<file path="src/rtl/pwm_drv_pkg.sv">
// Shared state encoding, default constants and helpers for pwm_duty_ramp_driver.
package pwm_drv_pkg;

    typedef enum logic [1:0] {
        IDLE,
        RAMP_UP,
        RAMP_DN,
        HOLD
    } drv_state_t;

    localparam int DEF_CNT_W     = 8;
    localparam int DEF_PRESC_DIV = 40;
    localparam int DEF_SLEW_PER  = 4;
    localparam int DEF_STEP      = 16;
    localparam int DEF_DUTY_30   = 77;
    localparam int DEF_DUTY_50   = 128;
    localparam int DEF_DEAD_CYC  = 4;

    // Full-scale duty for a given counter width; also the 100 % target.
    function automatic int max_duty(input int cnt_w);
        return (1 << cnt_w) - 1;
    endfunction

    // True when two or more of the three level flags are raised together.
    function automatic logic multi_flag(input logic a, input logic b, input logic c);
        return (a & b) | (a & c) | (b & c);
    endfunction

    // Counter width that can hold 0..n-1 without collapsing to zero bits.
    function automatic int cnt_width(input int n);
        return (n > 1) ? $clog2(n) : 1;
    endfunction

endpackage

</file>
<file path="src/rtl/pwm_deadtime_gen.sv">
// Complementary high/low drive from one PWM bit with a fixed both-low gap after every edge.
// Only instantiated when the DEADTIME_EN macro is defined.
module pwm_deadtime_gen
    import pwm_drv_pkg::*;
#(
    parameter int DEAD_CYC = DEF_DEAD_CYC
) (
    input  logic clk,
    input  logic rst_n,
    input  logic i_clr,
    input  logic i_pwm,
    output logic o_hi,
    output logic o_lo
);

    localparam int DW = (DEAD_CYC > 0) ? $clog2(DEAD_CYC + 1) : 1;

    logic          r_prev;
    logic [DW-1:0] r_cnt;
    logic          r_hi;
    logic          r_lo;

    // Any edge reloads the gap counter, so a pulse shorter than the gap never reaches its side.
    always_ff @(posedge clk or negedge rst_n) begin
        if (!rst_n) begin
            r_prev <= 1'b0;
            r_cnt  <= '0;
            r_hi   <= 1'b0;
            r_lo   <= 1'b0;
        end else if (i_clr) begin
            r_prev <= 1'b0;
            r_cnt  <= '0;
            r_hi   <= 1'b0;
            r_lo   <= 1'b0;
        end else begin
            r_prev <= i_pwm;
            if (i_pwm != r_prev) begin
                r_cnt <= DW'(DEAD_CYC);
                r_hi  <= 1'b0;
                r_lo  <= 1'b0;
            end else if (r_cnt != '0) begin
                r_cnt <= r_cnt - DW'(1);
                r_hi  <= 1'b0;
                r_lo  <= 1'b0;
            end else begin
                r_hi  <= i_pwm;
                r_lo  <= ~i_pwm;
            end
        end
    end

    assign o_hi = r_hi;
    assign o_lo = r_lo;

endmodule

</file>
<file path="src/rtl/pwm_duty_ramp_driver.sv">
// Slew-limited PWM motor drive fed by the soft-start level flags; duty only moves at period ends.
// Optional complementary low-side drive with dead time when DEADTIME_EN is defined.
module pwm_duty_ramp_driver
    import pwm_drv_pkg::*;
#(
    parameter int CNT_W     = DEF_CNT_W,
    parameter int PRESC_DIV = DEF_PRESC_DIV,
    parameter int SLEW_PER  = DEF_SLEW_PER,
    parameter int STEP      = DEF_STEP,
    parameter int DUTY_30   = DEF_DUTY_30,
    parameter int DUTY_50   = DEF_DUTY_50,
    parameter int DEAD_CYC  = DEF_DEAD_CYC
) (
    input  logic             clk,
    input  logic             rst_n,
    input  logic             ena,
    input  logic             lvl_30,
    input  logic             lvl_50,
    input  logic             lvl_100,
    output logic             pwm_hi,
    output logic             pwm_lo,
    output logic [CNT_W-1:0] duty_cur,
    output logic             busy,
    output logic             fault_multi
);

    localparam int MAX     = max_duty(CNT_W);
    localparam int PRESC_W = cnt_width(PRESC_DIV);
    localparam int SLEW_W  = cnt_width(SLEW_PER);

    logic [PRESC_W-1:0] r_presc;
    logic [CNT_W-1:0]   r_pwm_cnt;
    logic [SLEW_W-1:0]  r_slew;
    logic [CNT_W-1:0]   r_duty;
    drv_state_t         r_state;
    logic               r_pwm_hi;
    logic               r_fault;

    logic               w_tick;
    logic               w_period_end;
    logic               w_step;
    logic [CNT_W-1:0]   w_target;
    logic [CNT_W:0]     w_duty_x;
    logic [CNT_W:0]     w_target_x;
    logic [CNT_W:0]     w_up_sum;
    logic [CNT_W:0]     w_up_sat;
    logic [CNT_W:0]     w_up_clamp;
    logic [CNT_W:0]     w_dn_diff;
    logic [CNT_W:0]     w_dn_clamp;
    logic [CNT_W-1:0]   w_duty_next;

    // Highest raised level wins; fault reporting is separate and never blocks the drive.
    always_comb begin
        w_target = '0;
        if (lvl_100) begin
            w_target = CNT_W'(MAX);
        end else if (lvl_50) begin
            w_target = CNT_W'(DUTY_50);
        end else if (lvl_30) begin
            w_target = CNT_W'(DUTY_30);
        end
    end

    assign w_tick       = (r_presc == PRESC_W'(PRESC_DIV - 1));
    assign w_period_end = w_tick && (r_pwm_cnt == CNT_W'(MAX - 1));
    assign w_step       = w_period_end && (r_slew == SLEW_W'(SLEW_PER - 1));

    // Prescaler, PWM counter and slew counter all restart from zero when the block is disabled.
    always_ff @(posedge clk or negedge rst_n) begin
        if (!rst_n) begin
            r_presc   <= '0;
            r_pwm_cnt <= '0;
            r_slew    <= '0;
        end else if (!ena) begin
            r_presc   <= '0;
            r_pwm_cnt <= '0;
            r_slew    <= '0;
        end else begin
            r_presc <= w_tick ? '0 : r_presc + PRESC_W'(1);
            if (w_tick) begin
                r_pwm_cnt <= (r_pwm_cnt == CNT_W'(MAX - 1)) ? '0 : r_pwm_cnt + CNT_W'(1);
            end
            if (w_period_end) begin
                r_slew <= w_step ? '0 : r_slew + SLEW_W'(1);
            end
        end
    end

    // One extra bit keeps the up-step from wrapping past MAX and the down-step from going negative.
    assign w_duty_x    = {1'b0, r_duty};
    assign w_target_x  = {1'b0, w_target};
    assign w_up_sum    = w_duty_x + (CNT_W + 1)'(STEP);
    assign w_up_sat    = (w_up_sum > (CNT_W + 1)'(MAX)) ? (CNT_W + 1)'(MAX) : w_up_sum;
    assign w_up_clamp  = (w_up_sat > w_target_x) ? w_target_x : w_up_sat;
    assign w_dn_diff   = (w_duty_x >= (CNT_W + 1)'(STEP)) ? w_duty_x - (CNT_W + 1)'(STEP) : '0;
    assign w_dn_clamp  = (w_dn_diff < w_target_x) ? w_target_x : w_dn_diff;
    assign w_duty_next = (w_target > r_duty) ? CNT_W'(w_up_clamp) :
                         (w_target < r_duty) ? CNT_W'(w_dn_clamp) : r_duty;

    // Ramp FSM: direction is re-decided at every step, so a target reversal turns the ramp around at once.
    always_ff @(posedge clk or negedge rst_n) begin
        if (!rst_n) begin
            r_state  <= IDLE;
            r_duty   <= '0;
            r_pwm_hi <= 1'b0;
            r_fault  <= 1'b0;
        end else if (!ena) begin
            r_state  <= IDLE;
            r_duty   <= '0;
            r_pwm_hi <= 1'b0;
            r_fault  <= 1'b0;
        end else begin
            r_fault  <= multi_flag(lvl_30, lvl_50, lvl_100);
            r_pwm_hi <= (r_pwm_cnt < r_duty);
            case (r_state)
                IDLE: begin
                    if (w_target != '0) begin
                        r_state <= RAMP_UP;
                    end
                end
                RAMP_UP, RAMP_DN: begin
                    if (w_step) begin
                        r_duty <= w_duty_next;
                        if (w_duty_next == w_target) begin
                            r_state <= (w_target == '0) ? IDLE : HOLD;
                        end else if (w_target > r_duty) begin
                            r_state <= RAMP_UP;
                        end else begin
                            r_state <= RAMP_DN;
                        end
                    end else if (r_duty == w_target) begin
                        r_state <= (w_target == '0) ? IDLE : HOLD;
                    end
                end
                HOLD: begin
                    if (w_target > r_duty) begin
                        r_state <= RAMP_UP;
                    end else if (w_target < r_duty) begin
                        r_state <= RAMP_DN;
                    end
                end
                default: begin
                    r_state <= IDLE;
                end
            endcase
        end
    end

    assign duty_cur    = r_duty;
    assign busy        = (r_state == RAMP_UP) || (r_state == RAMP_DN);
    assign fault_multi = r_fault;

`ifdef DEADTIME_EN
    logic w_dt_hi;
    logic w_dt_lo;

    pwm_deadtime_gen #(
        .DEAD_CYC (DEAD_CYC)
    ) u_deadtime (
        .clk   (clk),
        .rst_n (rst_n),
        .i_clr (~ena),
        .i_pwm (r_pwm_hi),
        .o_hi  (w_dt_hi),
        .o_lo  (w_dt_lo)
    );

    assign pwm_hi = w_dt_hi;
    assign pwm_lo = w_dt_lo;
`else
    // Without dead-time generation the low side is simply held off.
    assign pwm_hi = r_pwm_hi;
    assign pwm_lo = 1'b0 & (DEAD_CYC < 0);
`endif

endmodule

</file>
<file path="config.mk">
export PLATFORM = asap7
export DESIGN_NAME = pwm_duty_ramp_driver
export DESIGN_NICKNAME = d
export VERILOG_FILES = /design/src/rtl/pwm_drv_pkg.sv /design/src/rtl/pwm_deadtime_gen.sv /design/src/rtl/pwm_duty_ramp_driver.sv
export SDC_FILE = /design/constraint.sdc
export NUM_CORES = 1
export LEC_CHECK = 0
export CORE_MARGIN = 0.75
export CORE_UTILIZATION = 60
export CORNER = WC
export DETAILED_ROUTE_END_ITERATION = 8
export DONT_BUFFER_PORTS = 1
export GPL_TIMING_DRIVEN = 1
export PLACE_DENSITY = 0.78
export REMOVE_ABC_BUFFERS = 1
export SYNTH_ARGS = -nofsm -noshare
export SYNTH_HDL_FRONTEND = slang
export SYNTH_SLANG_ARGS = --single-unit
</file>
<file path="constraint.sdc">
# times in ps, capacitances in fF
create_clock -name clk -period 1230 [get_ports clk]
set_input_delay 246 -clock clk [delete_from_list [all_inputs] [get_ports clk]]
set_output_delay 246 -clock clk [all_outputs]
set_load 2 [all_outputs]
</file>
<file path="asap7_excerpts/config.mk">
# Excerpt of asap7/config.mk
# A value set with ?= is a default, which the design's own settings replace.
export DONT_USE_CELLS          = *x1p*_ASAP7* *xp*_ASAP7*
export DONT_USE_CELLS          += SDF* ICG*
export PLACE_DENSITY ?= 0.60
export MIN_ROUTING_LAYER       ?= M2
export MIN_CLK_ROUTING_LAYER   ?= M4
export MAX_ROUTING_LAYER       ?= M7
</file>
<file path="asap7_excerpts/tech.lef">
# Excerpt of asap7/lef/asap7_tech_1x_201209.lef
LAYER M2
  TYPE ROUTING ;
  DIRECTION HORIZONTAL ;
  WIDTH 0.018 ;
  PITCH 0.045 0.036 ;
END M2
LAYER M3
  TYPE ROUTING ;
  DIRECTION VERTICAL ;
  PITCH 0.036 ;
  WIDTH 0.018 ;
END M3
LAYER M4
  TYPE ROUTING ;
  DIRECTION HORIZONTAL ;
  PITCH 0.048 ;
  WIDTH 0.024 ;
END M4
LAYER M5
  TYPE ROUTING ;
  DIRECTION VERTICAL ;
  PITCH 0.048 ;
  WIDTH 0.024 ;
END M5
LAYER M6
  TYPE ROUTING ;
  DIRECTION HORIZONTAL ;
  PITCH 0.064 ;
  WIDTH 0.032 ;
END M6
LAYER M7
  TYPE ROUTING ;
  DIRECTION VERTICAL ;
  PITCH 0.064 ;
  WIDTH 0.032 ;
  TYPE ROUTING ;
  DIRECTION VERTICAL ;
END M7
# Excerpt of asap7/lef/asap7sc7p5t_28_R_1x_220121a.lef
SITE asap7sc7p5t
  CLASS CORE ;
  SIZE 0.054 BY 0.270 ;
END asap7sc7p5t
</file>
<file path="asap7_excerpts/setRC.tcl">
# Excerpt of asap7/setRC.tcl
# Resistance in kohm and capacitance in fF, per um of wire. Final timing uses extracted values instead.
set_layer_rc -layer M2 -resistance 4.62311E-02 -capacitance 1.84542E-01
set_layer_rc -layer M3 -resistance 3.63251E-02 -capacitance 1.53955E-01
set_layer_rc -layer M4 -resistance 2.03083E-02 -capacitance 1.89434E-01
set_layer_rc -layer M5 -resistance 1.93005E-02 -capacitance 1.71593E-01
set_layer_rc -layer M6 -resistance 1.18619E-02 -capacitance 1.76146E-01
set_layer_rc -layer M7 -resistance 1.25311E-02 -capacitance 1.47030E-01
set_wire_rc -signal -resistance 3.23151E-02 -capacitance 1.73323E-01
set_wire_rc -clock -resistance 5.13971E-02 -capacitance 1.44549E-01
</file>
<file path="asap7_excerpts/cells.lib">
/* An excerpt, not the whole library; the values are those that the flow read. It holds, for a
   selection of cell families, the type with the most total area after synthesis of the first run.
   It also covers part of the worst setup path after synthesis of the first run. Some of that path's
   arcs have their delay table, in full. All files have the units and conditions of the first. Other
   cells, attributes and tables are omitted. */
/* asap7/lib/NLDM/asap7sc7p5t_AO_RVT_SS_nldm_211120.lib.gz */
library (asap7sc7p5t_AO_RVT_SS_nldm_211120) {
  delay_model : table_lookup;
  capacitive_load_unit (1,ff);
  leakage_power_unit : "1pW";
  time_unit : "1ps";
  voltage_unit : "1V";
  nom_temperature : 100;
  nom_voltage : 0.63;
  operating_conditions (PVT_0P63V_100C) {
    process : 1;
    temperature : 100;
    voltage : 0.63;
  }
  cell (AO21x1_ASAP7_75t_R) {
    area : 0.08748;
    leakage_power () {
      value : 1595.57;
    }
    pin (Y) {
      direction : output;
      function : "(A1 * A2) + (B)";
    }
    pin (A1) {
      direction : input;
      capacitance : 0.514506;
    }
    pin (A2) {
      direction : input;
      capacitance : 0.528252;
    }
    pin (B) {
      direction : input;
      capacitance : 0.529141;
    }
  }
}
/* asap7/lib/NLDM/asap7sc7p5t_INVBUF_RVT_SS_nldm_220122.lib.gz */
library (asap7sc7p5t_INVBUF_RVT_SS_nldm_211120) {
  lu_table_template (delay_template_7x7_x1) {
    variable_1 : input_net_transition;
    variable_2 : total_output_net_capacitance;
  }
  cell (BUFx3_ASAP7_75t_R) {
    area : 0.08748;
    pin (Y) {
      direction : output;
      function : "A";
      timing () {
        related_pin : "A";
        timing_sense : positive_unate;
        timing_type : combinational;
        cell_fall (delay_template_7x7_x1) {
          index_1 ("5, 10, 20, 40, 80, 160, 320");
          index_2 ("1.44, 2.88, 5.76, 11.52, 23.04, 46.08, 92.16");
          values ( \
            "24.8193, 28.1881, 33.8516, 43.8214, 62.7618, 100.097, 174.548", \
            "26.432, 29.8185, 35.4588, 45.4512, 64.3912, 101.754, 176.216", \
            "30.0864, 33.4763, 39.1304, 49.1311, 68.0859, 105.434, 179.877", \
            "37.0392, 40.4033, 46.0787, 56.0753, 74.8951, 112.239, 186.67", \
            "47.6339, 51.3206, 57.2445, 67.4644, 86.3942, 123.388, 197.774", \
            "61.529, 65.5229, 72.0153, 82.5057, 101.724, 138.992, 212.794", \
            "79.2514, 83.8899, 91.0093, 102.165, 121.673, 158.937, 233.361" \
          );
        }
      }
    }
    pin (A) {
      direction : input;
      capacitance : 0.587707;
    }
  }
}
/* asap7/lib/NLDM/asap7sc7p5t_OA_RVT_SS_nldm_211120.lib.gz */
library (asap7sc7p5t_OA_RVT_SS_nldm_211120) {
  cell (OA21x2_ASAP7_75t_R) {
    area : 0.10206;
    leakage_power () {
      value : 2495.68;
    }
    pin (Y) {
      direction : output;
      function : "(A1 * B) + (A2 * B)";
    }
    pin (A1) {
      direction : input;
      capacitance : 0.513005;
    }
    pin (A2) {
      direction : input;
      capacitance : 0.542924;
    }
    pin (B) {
      direction : input;
      capacitance : 0.531608;
    }
  }
}
/* asap7/lib/NLDM/asap7sc7p5t_SEQ_RVT_SS_nldm_220123.lib */
library (asap7sc7p5t_SEQ_RVT_SS_nldm_220123) {
  cell (DFFASRHQNx1_ASAP7_75t_R) {
    area : 0.37908;
    leakage_power () {
      value : 4004.39;
    }
    pin (QN) {
      direction : output;
      function : "IQN";
    }
    pin (CLK) {
      direction : input;
      capacitance : 0.433982;
    }
    pin (D) {
      direction : input;
      capacitance : 0.527811;
    }
    pin (RESETN) {
      direction : input;
      capacitance : 0.704025;
    }
    pin (SETN) {
      direction : input;
      capacitance : 1.02641;
    }
    ff (IQN,IQNN) {
      clear : "!SETN";
      clocked_on : "CLK";
      next_state : "!D";
      preset : "!RESETN";
    }
  }
}
/* asap7/lib/NLDM/asap7sc7p5t_SIMPLE_RVT_SS_nldm_211120.lib.gz */
library (asap7sc7p5t_SIMPLE_RVT_SS_nldm_211120) {
  lu_table_template (delay_template_7x7_x1) {
    variable_1 : input_net_transition;
    variable_2 : total_output_net_capacitance;
  }
  cell (AND2x2_ASAP7_75t_R) {
    area : 0.08748;
    leakage_power () {
      value : 2258.46;
    }
    pin (Y) {
      direction : output;
      function : "(A * B)";
    }
    pin (A) {
      direction : input;
      capacitance : 0.447496;
    }
    pin (B) {
      direction : input;
      capacitance : 0.490388;
    }
  }
  cell (NAND2x1_ASAP7_75t_R) {
    area : 0.08748;
    pin (Y) {
      direction : output;
      function : "(!A) + (!B)";
      timing () {
        related_pin : "B";
        timing_sense : negative_unate;
        timing_type : combinational;
        cell_rise (delay_template_7x7_x1) {
          index_1 ("5, 10, 20, 40, 80, 160, 320");
          index_2 ("0.72, 1.44, 2.88, 5.76, 11.52, 23.04, 46.08");
          values ( \
            "12.3744, 17.2705, 26.6898, 45.2205, 82.0822, 155.694, 302.851", \
            "13.9611, 18.9133, 28.3629, 46.9443, 83.8282, 157.491, 304.64", \
            "17.548, 22.3197, 31.8669, 50.5575, 87.4359, 161.049, 308.168", \
            "23.1055, 29.3877, 39.2225, 57.8283, 94.6082, 168.332, 315.63", \
            "30.7731, 39.3122, 52.6255, 72.7843, 109.539, 182.741, 330.503", \
            "41.2719, 53.0757, 71.5333, 99.1841, 140.36, 213.306, 360.3", \
            "56.4957, 71.9807, 96.7436, 134.789, 192.036, 275.345, 422.132" \
          );
        }
      }
    }
    pin (A) {
      direction : input;
      capacitance : 0.924899;
    }
    pin (B) {
      direction : input;
      capacitance : 0.924444;
    }
  }
}
</file>
# Cells and area after synthesis of the first run, for the excerpt's cell types

Instances and area:

| cell                          | count | area of all instances (um^2) |
|---|---|---|
| DFFASRHQNx1                   | 28    | 10.614 |
| AO21x1                        | 33    | 2.887 |
| AND2x2                        | 22    | 1.925 |
| OA21x2                        | 16    | 1.633 |
| NAND2x1                       | 18    | 1.575 |
| BUFx3                         | 7     | 0.612 |
| types not in the excerpt (33) | 184   | 18.633 |
| total                         | 308   | 37.879 |

# Cell delays on the worst setup path before layout of the first run

No wires, ideal clock.

Path type: input to register
Input arrival: 246.0 ps

Arc by arc:

| cell     | timing arc | transitions | input transition (ps) | fanout | load capacitance (fF) | arc delay (ps) |
|---|---|---|---|---|---|---|
| BUFx3    | A->Y       | rise->rise  | 0.0                   | 10     | 5.90                  | 30.6 |
| INVx1    | A->Y       | rise->fall  | 34.0                  | 3      | 1.43                  | 21.6 |
| OR4x1    | D->Y       | fall->fall  | 22.6                  | 1      | 0.50                  | 58.2 |
| AND4x1   | B->Y       | fall->fall  | 20.8                  | 5      | 3.76                  | 43.0 |
| OR3x1    | A->Y       | fall->fall  | 42.0                  | 2      | 1.08                  | 52.0 |
| BUFx3    | A->Y       | fall->fall  | 22.7                  | 10     | 6.09                  | 40.6 |
| NAND2x1  | B->Y       | fall->rise  | 27.5                  | 6      | 4.52                  | 45.3 |
| AOI221x1 | B1->Y      | rise->fall  | 75.6                  | 2      | 0.92                  | 41.1 |
| OR5x1    | B->Y       | fall->fall  | 50.9                  | 1      | 1.04                  | 75.1 |
| AOI22x1  | B2->Y      | fall->rise  | 29.9                  | 3      | 1.91                  | 31.7 |
| NOR2x1   | B->Y       | rise->fall  | 44.5                  | 3      | 2.09                  | 30.7 |
| OA21x2   | A2->Y      | fall->fall  | 33.0                  | 1      | 0.43                  | 40.6 |
| AO32x1   | A3->Y      | fall->fall  | 13.0                  | 1      | 0.59                  | 45.7 |
| BUFx3    | A->Y       | fall->fall  | 17.4                  | 1      | 0.52                  | 27.0 |

Arrival time: 829.1 ps
Required time: 1219.1 ps
Path slack: 389.9 ps

==> results of run 1 <==
## state kept, by name, indices dropped and copies added, names as in the netlist
signal and count:
duty_cur 8, fault_multi 1, pwm_hi 1, r_presc 6
r_pwm_cnt 8, r_slew 2, r_state 2
## layer usage
layer / wire length (um) / track usage
M3: 363 / 0.203
M5: 14 / 0.0102
M2: 266 / 0.260
M6: 0 / 0
M4: 100 / 0.0287
M7: 0 / 0
## area by class of cell
type                    count  share of cell area
tie cells                  29              0.0325
well taps                  58              0.0434
multi-input cells         225               0.614
inverters                  28              0.0322
flip-flops and latches     28               0.272
clock buffers               3             0.00561
## through the flow
stage	power, W	std cells	hold slack, ps	instance area, um^2
2_1_floorplan	0.0000317	310	92.4	37.1
3_3_place_gp	0.0000332	368	98.6	38.8
3_5_place_dp	0.0000333	368	100	38.8
4_1_cts	0.0000408	371	98.0	39.0
5_1_grt	0.0000424	371	103	39.0
6_report	0.0000407	371	97.7	39.0
## cell families (layout without fill, tap and decap cells)
group,count (synthesis),after routing,synth area share
other,2,29,0.00231
adder cells (fa/ha/maj),8,8,0.0277
buffers and inverters,53,31,0.0858
AO/OA/AOI/OAI,103,103,0.319
AND/OR/NAND/NOR,110,110,0.268
flip-flops,28,28,0.280
XOR/XNOR,4,4,0.0169
## how the worst min path moves through the flow
| stage | start | end | slack (ps) | depth (start not counted) |
|---|---|---|---|---|
| finish | r_pwm_cnt[7]$_DFFE_PN0P_ | r_pwm_cnt[7]$_DFFE_PN0P_ | 98 | 1 |
| global placement | r_pwm_cnt[7]$_DFFE_PN0P_ | r_pwm_cnt[7]$_DFFE_PN0P_ | 99 | 1 |
| CTS | r_pwm_cnt[7]$_DFFE_PN0P_ | r_pwm_cnt[7]$_DFFE_PN0P_ | 98 | 1 |
| floorplan | r_pwm_cnt[7]$_DFFE_PN0P_ | r_pwm_cnt[7]$_DFFE_PN0P_ | 92 | 1 |
| detailed placement | r_pwm_cnt[7]$_DFFE_PN0P_ | r_pwm_cnt[7]$_DFFE_PN0P_ | 100 | 1 |
| global route | r_pwm_cnt[7]$_DFFE_PN0P_ | r_pwm_cnt[7]$_DFFE_PN0P_ | 103 | 1 |
## worst max-delay path: cells and delay by family, from the launching register on
family | cells | cell delay (ps)
simple gates | 5 | 363
compound gates | 5 | 193
flops | 1 | 156
buf+inv | 1 | 86
## cells in the final DEF, fill, tap and decap left out, types with 5 or more instances in the layout
cell type                 n
OR2x2_ASAP7_75t_R        12
OA21x2_ASAP7_75t_R       16
MAJx2_ASAP7_75t_R         8
AO21x1_ASAP7_75t_R       33
OR4x1_ASAP7_75t_R        10
AND2x2_ASAP7_75t_R       22
NOR2x1_ASAP7_75t_R       11
DFFASRHQNx1_ASAP7_75t_R  28
OR3x1_ASAP7_75t_R        16
OAI21x1_ASAP7_75t_R       9
INVx1_ASAP7_75t_R        26
AO32x1_ASAP7_75t_R        5
OA211x2_ASAP7_75t_R      11
AND3x1_ASAP7_75t_R       13
TIEHIx1_ASAP7_75t_R      28
NAND2x1_ASAP7_75t_R      18
## power breakdown
part / internal, W / switching (W) / leakage [nW]
clock network: 0.00000199 / 0.00000566 / 2.83
logic: 0.00000873 / 0.00000783 / 386
registers: 0.0000138 / 0.00000230 / 52.1
==> flow_metrics.tcl, run 1 <==
set metrics [dict create \
    dieArea_um2 89.2 \
    cell_mode_on_critical_path "AO21x1_ASAP7_75t_R" \
    globalplace.congestion 0.591 \
    timing.critical_path.from "duty_cur[7]$_DFFE_PN0P_" \
    synth.ff_latch_count 28 \
    layout-drive-gt1-share 0.281 \
    result_of_the_run "completed" \
    layout.filler_cells 376 \
    post_detailed_route_via_to_cell_ratio 8.01 \
    drtAntennaViolNets 0 \
    achievable-frequency_mhz 1210 \
    area_of_the_multi_input_gates_um2 23.9 \
    tritoncts "built" \
    syn_avg_cell_area_um2 0.123 \
    post_route_worst_setup_slack_ps 405 \
    reg2reg_depth 11 \
    cts.repair_timing.setup_buffer_count 0 \
    drt-total-wl_um 745 \
    first_global_vias 2569 \
    cts.reportedPaths.clkPinSlew_ps 68 \
    crit_path_max_fanout 13 \
    post_synth_instance_area_um2 37.9 \
    critical-path-slowest-cell "DFFASRHQNx1_ASAP7_75t_R" \
    fin_worst_skew_ps 9.74 \
    detail_route.first_pass.iterations 4 \
    htree_levels 1 \
    vdd_ir_drop_max_mv 0.469 \
    finalSetupViolations 0 \
    netlist.area_leader.share 0.280 \
    worstSetupPathType "reg -> reg" \
    preCtsSetupSlack_ps 395 \
    leakage_power_figure_nw 441 \
    initial_cell_density_of_the_core 0.609 \
    post_synth_num_cell_types 39 \
    layout.nets 321 \
    insertion_delay_ps 76 \
    grtUsageTotal 0.103 \
    synth_seq_area_share 0.280 \
    post_cts.resized_instances 0 \
    final_core_utilization 0.627 \
    grt_setup_unrepaired "no" \
    die_w_um 9.45 \
    drt_drc_violations_left 0 \
    cp.arrival_ps 877 \
    final.min_clock_period_ps 825 \
    max_slew.worst_pin.slew_ps 187 \
    grt_first_pass_wirelength_um 1200 \
    synth-warning-count 1 \
    chipHeight_um 9.45 \
    setup.worst_path.end_class "flip-flop" \
    wl_per_cell_um 2.01 \
    grt_max_degree 29 \
    hold_viol 0 \
    cp-endpoint "r_state[0]$_DFFE_PN0P_" \
    seq_area_um2 10.6 \
    antenna-diode-count 0 \
    cts.root.buffer_cell "BUFx2_ASAP7_75t_R" \
    setup.reg_to_reg.worst_slack_ps 405 \
    maxSlewViolCount 0 \
    io_pins 18 \
    area_growth_from_synthesis_to_layout_pct 2.89 \
    tritoncts.num_buffers 3 \
    hp-class "reg -> reg" \
    timing.critical_path.cells "INVx1 > OR4x1 > AND4x1 > OR3x1 > NAND2x1 > AOI221x1 > OR5x1 > AOI22x1 > OA222x2 > AO21x1 > AO21x1" \
    yosys.cell_count.top_type "AO21x1_ASAP7_75t_R" \
    max_cap_viol_count 0 \
    vias 2970 \
    slew_headroom 0.416 \
    drtIter0Drc 100 \
    timing.setup.tns_ps 0 \
    dp_hpwl_um 557 \
    start_kind "flip-flop" \
    placement.io_buffers 0 \
    rows 29 \
    post-route-period-util 0.671 \
    critical_path.reg2reg.endpoint "r_state[0]$_DFFE_PN0P_" \
    clkSinkCount 28 \
    post_synth_main_area_contributors "DFFASRHQNx1_ASAP7_75t_R (28%), AO21x1_ASAP7_75t_R (7.6%), AND2x2_ASAP7_75t_R (5.1%)" \
    max_stage_delay_ps 156 \
    asyncSetResetFlopFracSynth 1.00 \
    core_box_area_um2 62.2 \
    most_used_flip_flop_cell_after_synthesis "DFFASRHQNx1_ASAP7_75t_R" \
    cts_max_path_buffers 2 \
    grt_remaining_overflow 0 \
    power.density_nw_per_um2 1040 \
    ctsHoldBuffers 0 \
    post_synth_inst_count 308 \
    required_ps 1282 \
    most_frequent_cells_after_synthesis "AO21x1_ASAP7_75t_R (33), DFFASRHQNx1_ASAP7_75t_R (28), INVx1_ASAP7_75t_R (26), AND2x2_ASAP7_75t_R (22), NAND2x1_ASAP7_75t_R (18)" \
    synth.largest_area_cell "DFFASRHQNx1_ASAP7_75t_R" \
    rr_startpoint "duty_cur[7]$_DFFE_PN0P_" \
]
Power figures use the tool's default switching activity.
==> inputs of run 2 (changes only) <==
- CORE_UTILIZATION: 60 -> 58
- PLACE_DENSITY: 0.78 -> 0.79
- clock period: 1230 -> 720 ps (I/O delays scaled with it)
==> flow_metrics.tcl, run 2 (synthesis results as in run 1) <==
set metrics [dict create \
    rows 29 \
    ctsHoldBuffers 0 \
    post_route_worst_setup_slack_ps -9.09 \
    wl_per_cell_um 1.96 \
    hp-class "in -> async" \
    post-route-period-util 1.01 \
    final.min_clock_period_ps 729 \
    fin_worst_skew_ps 9.43 \
    worstSetupPathType "reg -> reg" \
    layout-drive-gt1-share 0.373 \
    hold_viol 0 \
    layout_commonest_cell "BUFx2_ASAP7_75t_R" \
    htree_levels 1 \
    grt_max_degree 29 \
    placement.io_buffers 0 \
    failed_checks "setup timing" \
    cts.reportedPaths.clkPinSlew_ps 78 \
    drt_drc_violations_left 0 \
    tritoncts "built" \
    vdd_ir_drop_max_mv 0.863 \
    initial_cell_density_of_the_core 0.601 \
    critical_path.reg2reg.endpoint "r_state[0]$_DFFE_PN0P_" \
    rr_startpoint "duty_cur[7]$_DFFE_PN0P_" \
    globalplace.congestion 0.551 \
    drt-total-wl_um 807 \
    antenna-diode-count 0 \
    stdcell_area_um2 42.3 \
    grt_first_pass_wirelength_um 1260 \
    achievable-frequency_mhz 1370 \
    cp.arrival_ps 785 \
    timing.setup.tns_ps -9.09 \
    grt_remaining_overflow 0 \
    setup.reg_to_reg.worst_slack_ps -9 \
    slew_headroom 0.620 \
    required_ps 776 \
    drtAntennaViolNets 0 \
    layout.nets 361 \
    drtIter0Drc 82 \
    maxSlewViolCount 0 \
    tritoncts.num_buffers 3 \
    vias 3119 \
    detail_route.first_pass.iterations 4 \
    insertion_delay_ps 81 \
    chipHeight_um 9.58 \
    dp_hpwl_um 603 \
    pwr_total_w 0.0000728 \
    power.density_nw_per_um2 1720 \
    max_cap_viol_count 0 \
    core_box_area_um2 63.0 \
    reg2reg_depth 12 \
    grt_setup_unrepaired "yes" \
    max_slew.worst_pin.slew_ps 122 \
    dieArea_um2 91.8 \
    io_pins 18 \
    leakage_power_figure_nw 516 \
    result_of_the_run "finished with violations" \
    die_w_um 9.58 \
    most-common-layout-cells "BUFx2_ASAP7_75t_R (35), AO21x1_ASAP7_75t_R (33), DFFASRHQNx1_ASAP7_75t_R (28), TIEHIx1_ASAP7_75t_R (28), INVx1_ASAP7_75t_R (25)" \
    area_growth_from_synthesis_to_layout_pct 11.7 \
    clkSinkCount 28 \
    setup.worst_path.end_class "flip-flop" \
    finalSetupViolations 1 \
    final_core_utilization 0.671 \
    grtUsageTotal 0.108 \
    crit_path_max_fanout 7 \
    first_global_vias 2631 \
    placed_area_um2 40.7 \
    cts.root.buffer_cell "BUFx2_ASAP7_75t_R" \
    post_detailed_route_via_to_cell_ratio 7.57 \
    cts_max_path_buffers 2 \
    start_kind "flip-flop" \
]
==> run 2: layout make-up <==
cell class                 count  area, um^2
tap                           58        1.69
sequential                    28        10.6
inverter                      28        1.27
fill                         331        20.7
clock buffer                   3       0.219
multi-input combinational    226        24.1
tie                           29        1.27
clock inverter                 1      0.0729
timing repair buffer          39        3.06
==> run 2: what timing repair did <==
item | CTS | global route
setup endpoints to repair | 1 | 2
endpoints found under the hold margin | 0 | 0
setup buffers | 0 | 12
pin swaps | 0 | 14
gates resized for setup | 1 | 6
cloned | 0 | 1
==> run 2: worst max-delay path, stage by stage, from the launching register on <==
cell,delay [ps]
DFFASRHQNx1_ASAP7_75t_R,136
OR4x1_ASAP7_75t_R,70
OR2x2_ASAP7_75t_R,46
AO221x1_ASAP7_75t_R,63
OA211x2_ASAP7_75t_R,61
AOI22x1_ASAP7_75t_R,50
BUFx3_ASAP7_75t_R,47
AOI22x1_ASAP7_75t_R,20
OR4x1_ASAP7_75t_R,65
AOI22x1_ASAP7_75t_R,36
OA222x2_ASAP7_75t_R,55
AO21x1_ASAP7_75t_R,24
AO21x1_ASAP7_75t_R,26
==> run 2: per-stage QoR <==
stage	hold slack, ps	std cells	setup slack (ps)
5_1_grt	6.97	412	-19.9
3_3_place_gp	98.8	395	5.88
6_report	13.5	412	-9.09
4_1_cts	14.2	399	6.07
3_5_place_dp	100	395	1.35
2_1_floorplan	92.4	310	-21.2
==> run 2: how the worst max path moves through the flow <==
stage / startpoint / endpoint / depth (start not counted)
floorplan: duty_cur[6]$_DFFE_PN0P_ / r_state[0]$_DFFE_PN0P_ / 11
global placement: lvl_100 / r_state[0]$_DFFE_PN0P_ / 12
detailed placement: lvl_100 / r_state[0]$_DFFE_PN0P_ / 12
CTS: duty_cur[7]$_DFFE_PN0P_ / r_state[0]$_DFFE_PN0P_ / 12
global route: duty_cur[7]$_DFFE_PN0P_ / r_state[0]$_DFFE_PN0P_ / 12
finish: duty_cur[7]$_DFFE_PN0P_ / r_state[0]$_DFFE_PN0P_ / 12
==> run 2: report_power, final <==
group	switching (W)	internal, W
combinational	0.0000136	0.0000159
clock	0.0000114	0.00000393
sequential	0.00000402	0.0000235
==> run 2: routing by layer <==
layer	global-route usage	vias up	wire length [um]
M1	-	1159	-
M2	0.268	1656	260
M3	0.223	288	407
M4	0.0206	16	127
M5	0.0129	0	11
M6	0	0	0
M7	0	-	0
